==> src/rtl/piso_shift_tx_if.sv <==
// Load handshake and serial output bundle for piso_shift_tx.
// The master drives the load/strobe side and the slave serialises.
interface piso_shift_tx_if #(
    parameter int unsigned WIDTH = 4
);
    logic             i_load_valid;
    logic [WIDTH-1:0] i_load_data;
    logic             o_load_ready;
    logic             i_shift_en;
    logic             o_data;
    logic             o_sof;
    logic             o_busy;

    modport master (
        output i_load_valid,
        output i_load_data,
        output i_shift_en,
        input  o_load_ready,
        input  o_data,
        input  o_sof,
        input  o_busy
    );

    modport slave (
        input  i_load_valid,
        input  i_load_data,
        input  i_shift_en,
        output o_load_ready,
        output o_data,
        output o_sof,
        output o_busy
    );
endinterface

==> src/rtl/piso_shift_tx.sv <==
// Parallel-in/serial-out transmitter with a one-word holding buffer so that
// consecutive words leave the shift register with no idle bit between them.
module piso_shift_tx #(
    parameter int unsigned WIDTH     = 4,
    parameter bit          LSB_FIRST = 1'b0
) (
    input  logic           CLK,
    input  logic           RST,
    piso_shift_tx_if.slave bus
);

    localparam int unsigned       CntW    = $clog2(WIDTH);
    localparam logic [CntW-1:0]   CntLast = CntW'(WIDTH - 1);

    typedef enum logic {
        StIdle,
        StShift
    } state_e;

    state_e           state_q, state_d;
    logic [WIDTH-1:0] buf_q, buf_d;
    logic             buf_valid_q, buf_valid_d;
    logic [WIDTH-1:0] sreg_q, sreg_d;
    logic [CntW-1:0]  cnt_q, cnt_d;

    logic             data_q;
    logic             sof_q;
    logic             busy_q;
    logic             ready_q;

    logic             handshake;
    logic             drain;
    logic [WIDTH-1:0] sreg_shifted;

    function automatic logic out_bit(input logic [WIDTH-1:0] r);
        return LSB_FIRST ? r[0] : r[WIDTH-1];
    endfunction

    // Shift toward whichever end drives the serial output.
    assign sreg_shifted = LSB_FIRST ? {1'b0, sreg_q[WIDTH-1:1]}
                                    : {sreg_q[WIDTH-2:0], 1'b0};

    always_comb begin
        handshake   = bus.i_load_valid & ready_q;
        drain       = 1'b0;
        state_d     = state_q;
        buf_d       = buf_q;
        buf_valid_d = buf_valid_q;
        sreg_d      = sreg_q;
        cnt_d       = cnt_q;

        case (state_q)
            StIdle: begin
                if (buf_valid_q) begin
                    drain   = 1'b1;
                    sreg_d  = buf_q;
                    cnt_d   = '0;
                    state_d = StShift;
                end
            end
            StShift: begin
                if (bus.i_shift_en) begin
                    if (cnt_q == CntLast) begin
                        if (buf_valid_q) begin
                            drain  = 1'b1;
                            sreg_d = buf_q;
                            cnt_d  = '0;
                        end else begin
                            state_d = StIdle;
                        end
                    end else begin
                        sreg_d = sreg_shifted;
                        cnt_d  = cnt_q + CntW'(1);
                    end
                end
            end
            default: state_d = StIdle;
        endcase

        // Ready is low whenever the buffer is full, so drain and handshake
        // never coincide.
        if (drain) begin
            buf_valid_d = 1'b0;
        end
        if (handshake) begin
            buf_d       = bus.i_load_data;
            buf_valid_d = 1'b1;
        end
    end

    // Outputs are registered from next-state so they track the current state
    // without any combinational path from the inputs.
    always_ff @(posedge CLK) begin
        if (RST) begin
            state_q     <= StIdle;
            buf_valid_q <= 1'b0;
            sreg_q      <= '0;
            cnt_q       <= '0;
            data_q      <= 1'b0;
            sof_q       <= 1'b0;
            busy_q      <= 1'b0;
            ready_q     <= 1'b1;
        end else begin
            state_q     <= state_d;
            buf_q       <= buf_d;
            buf_valid_q <= buf_valid_d;
            sreg_q      <= sreg_d;
            cnt_q       <= cnt_d;
            data_q      <= (state_d == StShift) ? out_bit(sreg_d) : 1'b0;
            sof_q       <= (state_d == StShift) && (cnt_d == '0);
            busy_q      <= (state_d == StShift);
            ready_q     <= ~buf_valid_d;
        end
    end

    assign bus.o_data       = data_q;
    assign bus.o_sof        = sof_q;
    assign bus.o_busy       = busy_q;
    assign bus.o_load_ready = ready_q;

endmodule
==> src/flat_wrapper.sv <==
// flat-port wrapper written by rule: the top's interface ports become plain ports
module piso_shift_tx_flat 
#(
    parameter int unsigned WIDTH     = 4,
    parameter bit          LSB_FIRST = 1'b0
)
  (CLK, RST, bus_i_load_valid, bus_i_load_data, bus_i_shift_en, bus_o_load_ready, bus_o_data, bus_o_sof, bus_o_busy);
  piso_shift_tx_if #(.WIDTH(WIDTH)) bus_i ();
  input  logic CLK;
  input  logic RST;
  input wire logic [$bits(bus_i.i_load_valid)-1:0] bus_i_load_valid;
  input wire logic [$bits(bus_i.i_load_data)-1:0] bus_i_load_data;
  input wire logic [$bits(bus_i.i_shift_en)-1:0] bus_i_shift_en;
  output wire logic [$bits(bus_i.o_load_ready)-1:0] bus_o_load_ready;
  output wire logic [$bits(bus_i.o_data)-1:0] bus_o_data;
  output wire logic [$bits(bus_i.o_sof)-1:0] bus_o_sof;
  output wire logic [$bits(bus_i.o_busy)-1:0] bus_o_busy;
  assign bus_i.i_load_valid = bus_i_load_valid;
  assign bus_i.i_load_data = bus_i_load_data;
  assign bus_i.i_shift_en = bus_i_shift_en;
  assign bus_o_load_ready = bus_i.o_load_ready;
  assign bus_o_data = bus_i.o_data;
  assign bus_o_sof = bus_i.o_sof;
  assign bus_o_busy = bus_i.o_busy;
  piso_shift_tx #(.WIDTH(WIDTH), .LSB_FIRST(LSB_FIRST)) u_core (.CLK(CLK), .RST(RST), .bus(bus_i));
endmodule
==> config.mk <==
export PLATFORM = ihp-sg13g2
export DESIGN_NAME = piso_shift_tx_flat
export DESIGN_NICKNAME = d
export VERILOG_FILES = /design/src/rtl/piso_shift_tx_if.sv /design/src/rtl/piso_shift_tx.sv /design/src/flat_wrapper.sv
export SDC_FILE = /design/constraint.sdc
export NUM_CORES = 1
export LEC_CHECK = 0
export BUFFER_PORTS_ARGS = -buffer_cell sg13g2_buf_2
export CELL_PAD_IN_SITES_DETAIL_PLACEMENT = 1
export CELL_PAD_IN_SITES_GLOBAL_PLACEMENT = 1
export CORE_AREA = 20 20 83 86
export CTS_CLUSTER_DIAMETER = 60
export DETAILED_ROUTE_END_ITERATION = 10
export DIE_AREA = 0 0 103 106
export MAX_ROUTING_LAYER = Metal4
export PLACE_DENSITY_LB_ADDON = 0.1
export SYNTH_ARGS = -nofsm -noshare
export SYNTH_HDL_FRONTEND = slang
export SYNTH_SLANG_ARGS = --single-unit
export TNS_END_PERCENT = 50
==> constraint.sdc <==
create_clock -name CLK -period 1.1 [get_ports CLK]
set_clock_uncertainty 0.05 [all_clocks]
set_input_delay 0.22 -clock CLK [delete_from_list [all_inputs] [get_ports CLK]]
set_output_delay 0.22 -clock CLK [all_outputs]
set_load 0.05 [all_outputs]
==> ihp-sg13g2_excerpts/config.mk <==
# From ihp-sg13g2/config.mk (excerpt)
# A value set with ?= is a default, which the design's own settings replace.
export DONT_USE_CELLS += \
sg13g2_lgcp_1 \
sg13g2_sighold \
sg13g2_slgcp_1 \
sg13g2_dfrbp_2
export IO_PLACER_V ?= Metal2
export IO_PLACER_H ?= Metal3
export MIN_ROUTING_LAYER    ?= Metal2
export MAX_ROUTING_LAYER    ?= Metal5
==> ihp-sg13g2_excerpts/tech.lef <==
# From ihp-sg13g2/lef/sg13g2_tech.lef (excerpt)
LAYER Metal2
  TYPE ROUTING ;
  DIRECTION VERTICAL ;
  PITCH 0.48 ;
  WIDTH 0.20 ;
END Metal2
LAYER Metal3
  TYPE ROUTING ;
  DIRECTION HORIZONTAL ;
  PITCH 0.42 ;
  WIDTH 0.20 ;
END Metal3
LAYER Metal4
  TYPE ROUTING ;
  DIRECTION VERTICAL ;
  PITCH 0.48 ;
  WIDTH 0.20 ;
END Metal4
LAYER Metal5
  TYPE ROUTING ;
  DIRECTION HORIZONTAL ;
  PITCH 0.42 ;
  WIDTH 0.20 ;
END Metal5
# From ihp-sg13g2/lef/sg13g2_stdcell.lef (excerpt)
SITE CoreSite
  CLASS CORE ;
  SIZE 0.48 BY 3.78 ;
END CoreSite
==> ihp-sg13g2_excerpts/setRC.tcl <==
# From ihp-sg13g2/setRC.tcl (excerpt)
# kohm/um and pF/um, for estimates until the routed wires are extracted.
set_layer_rc -layer Metal2 -resistance 2.53519E-03 -capacitance 1.69121E-04
set_layer_rc -layer Metal3 -resistance 1.54329E-03 -capacitance 1.82832E-04
set_layer_rc -layer Metal4 -resistance 6.31424E-04 -capacitance 1.66454E-04
set_layer_rc -layer Metal5 -resistance 6.84051E-04 -capacitance 8.57431E-05
set_wire_rc -signal -resistance 2.07259E-03 -capacitance 1.73072E-04
set_wire_rc -clock -resistance 2.48603E-03 -capacitance 1.44812E-04
==> ihp-sg13g2_excerpts/cells.lib <==
/* An excerpt, not the whole library; the values are those that the flow read. Cells: for some kinds
   of gate, the type with the most total area after synthesis of the first run. Some cells of the
   worst setup path after layout of the first run are included. Delay tables are given for some arcs
   of that path, cut to the rows and columns near its slews and loads. The other tables are samples,
   cut to their first index points. Everything else is left out. */
/* ihp-sg13g2/lib/sg13g2_stdcell_typ_1p20V_25C.lib */
library (sg13g2_stdcell_typ_1p20V_25C) {
  delay_model : table_lookup;
  capacitive_load_unit (1,pf);
  leakage_power_unit : "1pW";
  time_unit : "1ns";
  voltage_unit : "1V";
  nom_temperature : 25;
  nom_voltage : 1.2;
  operating_conditions (sg13g2_stdcell_typ_1p20V_25C) {
    process : 1;
    temperature : 25;
    voltage : 1.2;
  }
  lu_table_template (TIMING_DELAY_7x7ds1) {
    variable_1 : input_net_transition;
    variable_2 : total_output_net_capacitance;
  }
  power_lut_template (passive_POWER_7x1ds1) {
    variable_1 : input_transition_time;
  }
  cell (sg13g2_buf_2) {
    area : 9.072;
    pin (X) {
      direction : "output";
      function : "A";
      timing () {
        related_pin : "A";
        timing_sense : positive_unate;
        timing_type : combinational;
        cell_rise (TIMING_DELAY_7x7ds1) {
          index_1 ("0.0186, 0.0966, 0.174, 0.3294");
          index_2 ("0.001, 0.0468, 0.078, 0.1296");
          values ( \
            "0.0560683, 0.126202, 0.169967, 0.241918", \
            "0.0935084, 0.164723, 0.20844, 0.280341", \
            "0.117733, 0.190429, 0.234213, 0.306203", \
            "0.152792, 0.229717, 0.272788, 0.344359" \
          );
        }
      }
    }
    pin (A) {
      direction : "input";
      capacitance : 0.00261926;
    }
  }
  cell (sg13g2_dfrbpq_1) {
    area : 48.9888;
    cell_leakage_power : 510.516;
    pin (Q) {
      direction : "output";
      function : "IQ";
      timing () {
        related_pin : "CLK";
        timing_sense : non_unate;
        timing_type : rising_edge;
        cell_rise (TIMING_DELAY_7x7ds1) {
          index_1 ("0.0186, 0.0966, 0.174");
          index_2 ("0.0234, 0.039, 0.0648");
          values ( \
            "0.221556, 0.264872, 0.336742", \
            "0.259702, 0.303134, 0.374646", \
            "0.28525, 0.328671, 0.400172" \
          );
        }
      }
    }
    pin (CLK) {
      direction : "input";
      capacitance : 0.00276968;
      internal_power () {
        rise_power (passive_POWER_7x1ds1) {
          index_1 ("0.0186, 0.0966");
          values ( \
            "0.0110468, 0.0106605" \
          );
        }
      }
    }
    pin (D) {
      direction : "input";
      capacitance : 0.00141962;
    }
    pin (RESET_B) {
      direction : "input";
      capacitance : 0.00508666;
    }
    ff (IQ,IQN) {
      clear : "RESET_B'";
      clocked_on : "CLK";
      next_state : "D";
    }
  }
  cell (sg13g2_mux2_1) {
    area : 18.144;
    cell_leakage_power : 246.339;
    pin (X) {
      direction : "output";
      function : "(!S*A0)+(S*A1)";
    }
    pin (A0) {
      direction : "input";
      capacitance : 0.00278055;
    }
    pin (A1) {
      direction : "input";
      capacitance : 0.00288461;
    }
    pin (S) {
      direction : "input";
      capacitance : 0.00505031;
    }
  }
  cell (sg13g2_nand2_1) {
    area : 7.2576;
    cell_leakage_power : 81.2456;
    pin (Y) {
      direction : "output";
      function : "!(A*B)";
    }
    pin (A) {
      direction : "input";
      capacitance : 0.00288593;
    }
    pin (B) {
      direction : "input";
      capacitance : 0.00297812;
    }
  }
}
# After elaboration in Yosys (flattened, before gate mapping)
# Cells that the tools add are included.
# totals
elab_cells	38
ff_bits	15
out_inout_bits	4
in_bits	8
# op_classes
n_mux	17
n_addsub	1
n_reduce_logical	4
n_eq_ne	2
n_bitwise	5
# op_table
cell	n
2-to-1 mux 4 bit	3
case mux 4 bit (2 select lines)	1
2-to-1 mux 1 bit	7
2-to-1 mux 2 bit	3
NOT 1 bit	4
case mux 1 bit (2 select lines)	2
case mux 2 bit (2 select lines)	1
adder 2 x 1 -> 2 bit, second input constant	1
== test 2 bit, second input constant	1
zero test 2 bit	1
inequality test 2 bit, second input constant	1
AND reduction 2 bit	1
OR reduction 2 bit	1
AND 1 bit	1
logical AND 1 bit	1

# Depth between registers and ports, before layout
# Gate-level depths: netlist of the first run.
# depth
ltp_word	7
depth_mapped	5
depth_no_buf	4

# Least setup slack after synthesis of the first run
# Ideal clock, no wire load.
# synth_path
path_kind	reg-to-reg
start	register u_core.state_q
end	register u_core.sreg_q[0]
stages_incl_launch_ff	6
t_arrival_ns	0.827
setup_time_ns	0.116
slack_ns	0.107
cell_sequence	dfrbpq_1 > buf_8 > mux2_2 > a21oi_2 > a22oi_1 > inv_1
# synth_between
elab_chain_cells	2
# synth_rtl
element	line	text
from (decl)	piso_shift_tx.sv:20	state_e state_q, state_d;
from (signal assigned)	piso_shift_tx.sv:95	state_q <= StIdle;
from (signal assigned)	piso_shift_tx.sv:104	state_q <= state_d;
NOT 1 bit	n/a	
case mux 4 bit (2 select lines)	piso_shift_tx.sv:52	case (state_q)
to (signal assigned)	piso_shift_tx.sv:107	sreg_q <= sreg_d;
to (decl)	piso_shift_tx.sv:23	logic [WIDTH-1:0] sreg_q, sreg_d;
# Several ways; a longest one is shown, not always the timed one.
# A chain may end at the register's enable or synchronous reset.

# Use of the excerpt's cells after synthesis of the first run
# synth_cells_by_type
cell	n	area_um2
dfrbpq_1	15	734.8
mux2_1	5	90.7
nand2_1	7	50.8
buf_2	1	9.1
other types (23)	43	433.6
all cells	71	1319.0

# Worst setup path after layout of the first run, arc by arc
# Extracted parasitics: loads include the wires, and delays are computed at the effective capacitance, not at the whole load.
# layout_launch
path_kind	reg-to-output
launch_clock_arrival_ns	0.1785
# layout_path_arcs
cell	pins	edge_in_out	input_wire_delay_ns	in_slew_ns	output_load_pF	arc_delay_ns
dfrbpq_1	CLK -> Q	rise -> rise	0.0000	0.0449	0.0343	0.2642
buf_2	A -> X	rise -> rise	0.0006	0.1446	0.0217	0.1410
buf_2	A -> X	rise -> rise	0.0001	0.0573	0.0533	0.1538
# layout_path_end
t_arrival_ns	0.7391
t_required_ns	0.8300
slack_ns	0.0909

==> out/metrics.csv, run 1 <==
metric,value,unit
clk_latency,0.18,ns
coreArea,3770,sq um
critPathKind,reg -> out,
preCtsSetupSlack,0.135,ns
switching_share,0.181,
cp_max_fo,7,
die_width,103,microns
grt_pass1_wl,3760,microns
ys_ff_latch,15,
drive_above_1_share,0.206,
cts_max_level,2,
arrival,0.74,ns
viasPerCell,5.25,
postCtsSetupRepairBufs,0,
globalplace.congestion,0.593,
insertedDiodeCount,0,
hold_path_class,in -> reg,
fmax,0.991,GHz
yosys-top-cells-count,"dfrbpq_1, nand2_1, a21oi_1, inv_1, mux2_1",
synth_top_area_cell,dfrbpq_1,
synth_area_leaders,"dfrbpq_1, mux2_1, nand2_1",
setup_ws,0.0909,ns
root_buffer,buf_2,
grtUsageTotal,0.0470,
startpoint,u_core.state_q$_SDFF_PP0_,
max-slew-margin-rel,0.907,
num_tap_cells,0,
tns,0,ns
slew_violations,0,
fin_crit_sh,0.917,
path_cells,buf_2 -> buf_2,
drtPass1Iterations,4,
die-area,10900,sq um
crit_path_frequent_cell,buf_2,
ir_drop,0.00278,V
avgSynthCellArea,18.6,sq um
leakage,135,nW
drt_wl_total,2250,microns
cts_max_path_buffers,2,
synth_top_area_frac,0.557,
cts_tree,done,
drv_fanout,0,
finalSetupViolations,0,
dp_hpwl,1760,microns
wl_per_cell,22.1,microns
ios,12,
cts.sinks,15,
initial_utilization,0.350,
end_kind,output port,
die_h,106,microns
p_int,936,uW
synth_cells,71,
yosys_warnings,1,
maxCapViolCount,0,
grt_overflow,0,
p_clk_frac,0.191,
yosys_most_used_dff,dfrbpq_1,
p_switching,206,uW
ys_types,27,
min_period,1.01,ns
ant_nets,0,
hold_viol,0,
cts_buffers,5,
outcome,completed,
min-delay-start,RST,
yosysMostFrequentCell,dfrbpq_1,
r2r_start,u_core.cnt_q[0]$_SDFF_PP0_,
portBuffers,11,
tightest_slew,0.232,ns
rows,16,
nets,111,
slowest_stage,dfrbpq_1,
path_clk_slew,0.05,ns
syn-cell-area,1320,sq um
seq_power_share,0.714,
grt_max_degree,9,
areaGrowthSynthToFinish,17.3,%
grt_pass1_vias,623,
antenna_found_initial,0,
cp.required,0.83,ns
drc,0,
cp-start-kind,flip-flop,
yosysSeqAreaShare,0.557,
combPwrFrac,0.095,
vias,536,
power.density,738,nW/um^2
critPathMaxStageDelay,0.26,ns
drtIter0Drc,44,
rsz0062_at_grt,false,
placed cells by master (no fill, tap or decap), types with 3 or more instances in the layout:
master / netlist / routed
buf_2: 1 / 17
dfrbpq_1: 15 / 15
tiehi: 1 / 15
nand2_1: 7 / 7
inv_1: 5 / 6
a21oi_1: 5 / 5
mux2_1: 5 / 5
nand3_1: 4 / 4
nor2_1: 4 / 4
nor2b_1: 3 / 3
per-layer routing:
metal   vias to the layer above  wire (microns)  track usage
Metal5                        -               0            -
Metal4                        0               0            0
Metal3                        0             987       0.0537
Metal2                      235            1270       0.0846
Metal1                      301               -            -
repair_timing:
| item | in CTS | in global routing |
|---|---|---|
| endpoints found under the hold margin | 0 | 0 |
| resized for setup | 0 | 1 |
| hold buffers | 0 | 0 |
| endpoints found under the setup margin | 0 | 1 |
cells by family (layout without fill, tap and decap cells):
group	Yosys count	count (layout)	synth area share
xor+xnor	1	1	0.0110
compound gates	12	12	0.0962
mux	6	6	0.0839
buf+inv	8	25	0.0564
other cells	1	15	0.00550
simple gates	28	28	0.190
flops	15	15	0.557
worst max-delay path, delay by kind of cell (launching register included):
kind     cells  cell delay [ns]
buf+inv      2             0.29
flops        1             0.26
worst paths after layout:
| kind | end | slack, ns | depth (start not counted) |
|---|---|---|---|
| max | bus_o_busy | 0.09 | 2 |
| min | u_core.cnt_q[1]$_SDFF_PP0_ | 0.16 | 2 |
| max reg2reg | u_core.bus.o_data$_SDFF_PP0_ | 0.17 | 4 |
| min reg2reg | u_core.sreg_q[1]$_SDFFE_PP0P_ | 0.27 | 2 |
power groups by stage:
stage | Combinational [mW] | Sequential, mW | Clock [mW]
2_1_floorplan | 0.0742 | 0.831 | 0
5_1_grt | 0.121 | 0.818 | 0.253
3_5_place_dp | 0.109 | 0.826 | 0
4_1_cts | 0.110 | 0.816 | 0.229
6_report | 0.109 | 0.815 | 0.218
3_3_place_gp | 0.107 | 0.826 | 0
per-stage QoR:
stage / area, sq um / utilization / std cells / power (mW) / hold slack (ns)
floorplan: 1420 / - / 85 / 0.905 / 0.228
global placement: 1500 / 0.396 / 96 / 0.933 / 0.261
detailed placement: 1500 / 0.396 / 96 / 0.936 / 0.264
CTS: 1550 / 0.410 / 102 / 1.15 / 0.157
global route: 1550 / 0.410 / 102 / 1.19 / 0.152
finish: 1550 / 0.410 / 102 / 1.14 / 0.164
flip-flops by register name (all words and copies together) (netlist names):
| signal | count |
|---|---|
| u_core.bus.o_load_ready | 1 |
| u_core.buf_q | 4 |
| u_core.bus.o_sof | 1 |
| u_core.state_q | 1 |
| u_core.bus.o_data | 1 |
| u_core.buf_valid_q | 1 |
| u_core.sreg_q | 4 |
| u_core.cnt_q | 2 |
layout make-up:
type / count / area (sq um)
Clock buffer: 5 / 45.4
Clock inverter: 1 / 5.44
Inverter: 5 / 27.2
Multi-Input combinational cell: 47 / 503
Sequential cell: 15 / 735
Timing Repair Buffer: 14 / 123
Tie cell: 15 / 109
Fill cell: 272 / 2230
Power figures use the tool's default switching activity.
==> inputs of run 2 (changes only) <==
- CELL_PAD_IN_SITES_DETAIL_PLACEMENT: 1 -> default
- CELL_PAD_IN_SITES_GLOBAL_PLACEMENT: 1 -> default
- MAX_ROUTING_LAYER: Metal4 -> default
- PLACE_DENSITY_LB_ADDON: 0.1 -> default
==> out/metrics.csv, run 2 (synthesized netlist as in run 1, its figures left out) <==
metric,value,unit
outcome,completed,
ir_drop,0.00449,V
initial_utilization,0.350,
coreArea,3770,sq um
drtPass1Iterations,4,
ant_nets,0,
antenna_found_initial,0,
grtUsageTotal,0.0298,
rsz0062_at_grt,false,
dp_hpwl,1510,microns
ios,12,
reg_top3,"u_core.buf_q: 4 flops, u_core.sreg_q: 4 flops, u_core.cnt_q: 2 flops",
drt_wl_total,1910,microns
hold_path_end,u_core.state_q$_SDFF_PP0_,
drc,0,
cts.sinks,15,
drv_fanout,0,
grt_overflow,0,
finish.utilization,0.410,
end_kind,flip-flop,
insertedDiodeCount,0,
r2r_start,u_core.cnt_q[0]$_SDFF_PP0_,
die-area,10900,sq um
tightest_slew,0.232,ns
fin_area,1550,sq um
layout_commonest_cell,buf_2,
cts_buffers,5,
cp_max_fo,7,
n_fill_cell,248,
reg2reg_depth,4,
tns,0,ns
leakage,142,nW
crit-reg2reg-capture,u_core.bus.o_data$_SDFF_PP0_,
power.density,733,nW/um^2
hold_ws,0.166,ns
drive_above_1_share,0.196,
r2r_slack,0.18,ns
ctsResizeCount,0,
grt_max_degree,9,
num_tap_cells,0,
critPathKind,reg -> reg,
cp-start-kind,flip-flop,
drtIter0Drc,70,
cp.required,1.09,ns
layout_common_cells,"buf_2, dfrbpq_1, tiehi",
nets,111,
die_h,106,microns
cts_tree,done,
fin_crit_sh,0.837,
hold_viol,0,
grt_pass1_wl,3360,microns
fmax,1.09,GHz
path_clk_slew,0.05,ns
portBuffers,11,
areaGrowthSynthToFinish,17.2,%
die_width,103,microns
viasPerCell,5.20,
hold_path_class,in -> reg,
vias,530,
max-slew-margin-rel,0.907,
cts_max_path_buffers,2,
postCtsHoldBufs,0,
postCtsSetupRepairBufs,0,
globalplace.congestion,0.498,
finalSetupViolations,0,
min-delay-start,RST,
cts_max_level,2,
clk_latency,0.18,ns
wl_per_cell,18.7,microns
placed_area,1500,sq um
root_buffer,buf_2,
rows,16,
arrival,0.91,ns
hold_path_depth,2,
maxCapViolCount,0,
grt_pass1_vias,580,
power,1.13,mW
min_period,0.921,ns
slew_violations,0,
[run 2: cell types whose count changed in the layout (fill, tap and decap cells not counted)]
cell,previous run,this run
buf_1,2,3
buf_2,17,16
[run 2: worst max-delay path, cell delays in order, from the launching register on]
cell      delay (ns)
dfrbpq_1        0.26
nand3_1         0.18
nand2_2         0.10
nand2_2         0.06
a221oi_1        0.12
[run 2: cell type report]
cell class | count | area, sq um | area share
repair buffers | 14 | 122 | 0.0786
flip-flops and latches | 15 | 735 | 0.475
clock inverters | 1 | 5.44 | 0.00352
inverters | 5 | 27.2 | 0.0176
clock buffers | 5 | 45.4 | 0.0293
multi-input cells | 47 | 503 | 0.325
tie cells | 15 | 109 | 0.0704
[run 2: stage by stage]
| step | setup WS (ns) | instances |
|---|---|---|
| finish | 0.179 | 102 |
| global route | 0.0709 | 102 |
| CTS | 0.168 | 102 |
| detailed placement | 0.143 | 96 |
| global placement | 0.140 | 96 |
| floorplan | 0.107 | 85 |
[run 2: routing by layer]
layer / track usage / vias to the layer above / routed length (microns)
Metal5: 0 / - / 0
Metal4: 0 / 0 / 15
Metal3: 0.0530 / 4 / 995
Metal1: - / 302 / -
Metal2: 0.0680 / 224 / 899
[run 2: worst max-delay path by stage]
stage | endpoint | cells after the start | start
2_1_floorplan | u_core.sreg_q[0]$_SDFFE_PP0P_ | 5 | u_core.state_q$_SDFF_PP0_
3_3_place_gp | u_core.bus.o_data$_SDFF_PP0_ | 5 | bus_i_shift_en
3_5_place_dp | u_core.bus.o_data$_SDFF_PP0_ | 5 | bus_i_shift_en
4_1_cts | u_core.bus.o_data$_SDFF_PP0_ | 4 | u_core.cnt_q[0]$_SDFF_PP0_
5_1_grt | u_core.sreg_q[2]$_SDFFE_PP0P_ | 4 | u_core.cnt_q[0]$_SDFF_PP0_
6_report | u_core.bus.o_data$_SDFF_PP0_ | 4 | u_core.cnt_q[0]$_SDFF_PP0_
[run 2: where the power goes]
group	internal, mW	switching (mW)
Combinational	0.0504	0.0557
Clock	0.0924	0.119
Sequential	0.792	0.0225
Total	0.935	0.197
==> inputs of run 3 (changes only) <==
- clock period: 1.1 -> 0.8 ns (I/O delays scaled with it)
==> out/metrics.csv, run 3 (synthesized netlist as in run 1, its figures left out) <==
metric,value,unit
clk_latency,0.18,ns
cts_buffers,5,
die_h,106,microns
insertedDiodeCount,0,
grtUsageTotal,0.0317,
hold_path_class,in -> reg,
dr_wl_metal3,1010,microns
drtIter0Drc,28,
drv_fanout,0,
r2r_slack,-0.06,ns
tightest_slew,0.197,ns
cp.required,0.78,ns
cts_max_level,2,
power,1.63,mW
hold_path_depth,2,
die-area,10900,sq um
maxCapViolCount,0,
end_kind,flip-flop,
violations,negative setup slack,
regArea,742,sq um
num_tap_cells,0,
wl_per_cell,17.9,microns
slowest_stage,dfrbpq_2,
max-slew-margin-rel,0.921,
slew_violations,0,
critPathKind,reg -> reg,
ant_nets,0,
drive_above_1_share,0.269,
wl_metal2,1120,microns
rsz0062_at_grt,true,
n_fill_cell,231,
nets,126,
reg2reg_depth,4,
drtPass1Iterations,4,
crit-reg2reg-capture,u_core.bus.o_data$_SDFF_PP0_,
path_cells,buf_8 -> nand2_2 -> buf_1 -> a221oi_1,
ios,12,
portBuffers,11,
reg_top3,"u_core.buf_q: 4 flops, u_core.sreg_q: 4 flops, u_core.cnt_q: 2 flops",
outcome,"finished, violations left",
fmax,1.17,GHz
globalplace.congestion,0.501,
fin_crit_sh,1.07,
dp.cells,108,
cts_tree,done,
setup_ws,-0.0566,ns
fin_area,1730,sq um
viasPerCell,4.90,
arrival,0.83,ns
rows,16,
drc,0,
path_clk_slew,0.05,ns
die_width,103,microns
grt_pass1_wl,3580,microns
min_period,0.857,ns
grt_pass1_vias,597,
multi_input_area,526,sq um
cp-start-kind,flip-flop,
critPathTopFamily,flip-flops,
hold_viol,0,
critPathMaxStageDelay,0.24,ns
power.density,937,nW/um^2
fin_cells,119,
root_buffer,buf_2,
layout_common_cells,"buf_2, buf_1, tiehi",
grt_overflow,0,
drt_wl_total,2140,microns
leakage,135,nW
initial_utilization,0.350,
tns,-0.169,ns
metal4WireLength,11,microns
placed_area,1590,sq um
ir_drop,0.0124,V
grt_max_degree,9,
cts_max_path_buffers,2,
min-delay-start,bus_i_load_data[2],
cp_max_fo,6,
cts.sinks,15,
postCtsHoldBufs,0,
r2r_start,u_core.state_q$_SDFF_PP0_,
antenna_found_initial,0,
coreArea,3770,sq um
areaGrowthSynthToFinish,31.5,%
hold_path_end,u_core.buf_q[2]$_DFFE_PP_,
dp_hpwl,1680,microns
finalSetupViolations,8,
crit_buf_inv,2,
vias,583,
## run 3: cell types whose count changed in the layout (fill, tap and decap cells not counted), moves of 2 or more
cell / before / now
buf_1: 3 / 17
dfrbpq_1: 15 / 11
dfrbpq_2: 0 / 4
a21oi_1: 5 / 2
a21oi_2: 1 / 4
buf_8: 0 / 2
## run 3: worst max path at each step
stage | endpoint | cells past startpoint | startpoint | slack (ns)
after floorplan | u_core.sreg_q[0]$_SDFFE_PP0P_ | 5 | u_core.state_q$_SDFF_PP0_ | -0.08
after global placement | u_core.bus.o_data$_SDFF_PP0_ | 5 | bus_i_shift_en | -0.05
after detailed placement | u_core.bus.o_data$_SDFF_PP0_ | 5 | bus_i_shift_en | -0.09
after CTS | u_core.bus.o_data$_SDFF_PP0_ | 4 | u_core.cnt_q[0]$_SDFF_PP0_ | -0.03
after global routing | u_core.bus.o_data$_SDFF_PP0_ | 4 | u_core.cnt_q[1]$_SDFF_PP0_ | -0.13
final | u_core.bus.o_data$_SDFF_PP0_ | 4 | u_core.state_q$_SDFF_PP0_ | -0.06
## run 3: power by group
part / total, mW / switching (mW) / internal [mW]
Sequential: 1.12 / 0.0303 / 1.09
Combinational: 0.181 / 0.0886 / 0.0925
Clock: 0.321 / 0.166 / 0.155
## run 3: final cells by class
class / instances / area share
sequential: 15 / 0.428
tie: 15 / 0.0628
clock buffer: 7 / 0.0345
inverter: 5 / 0.0157
multi-input combinational: 47 / 0.303
timing repair buffer: 29 / 0.153
clock inverter: 1 / 0.00314
## run 3: stage by stage
step                utilization  hold slack [ns]  setup WS (ns)
floorplan                     -            0.228        -0.0826
global placement          0.422            0.249        -0.0542
detailed placement        0.422            0.253        -0.0904
global route              0.460           0.0892         -0.128
finish                    0.460            0.117        -0.0566
CTS                       0.451            0.110        -0.0322
## run 3: routing by layer
metal | GRT usage | vias up | part of all wire
Metal3 | 0.0530 | 3 | 0.47
Metal5 | 0 | - | 0
Metal1 | - | 335 | -
Metal2 | 0.0772 | 245 | 0.52
Metal4 | 0 | 0 | 0.0052
## run 3: worst register-to-register path, stage delays in order, from the launching register on
cell      delay (ns)
dfrbpq_2        0.24
buf_8           0.10
nand2_2         0.07
buf_1           0.08
a221oi_1        0.16
## run 3: timing repair
item	in CTS	in global routing
gates resized for setup	5	5
setup buffers	2	1
endpoints found under the setup margin	10	12
pin swaps	16	3
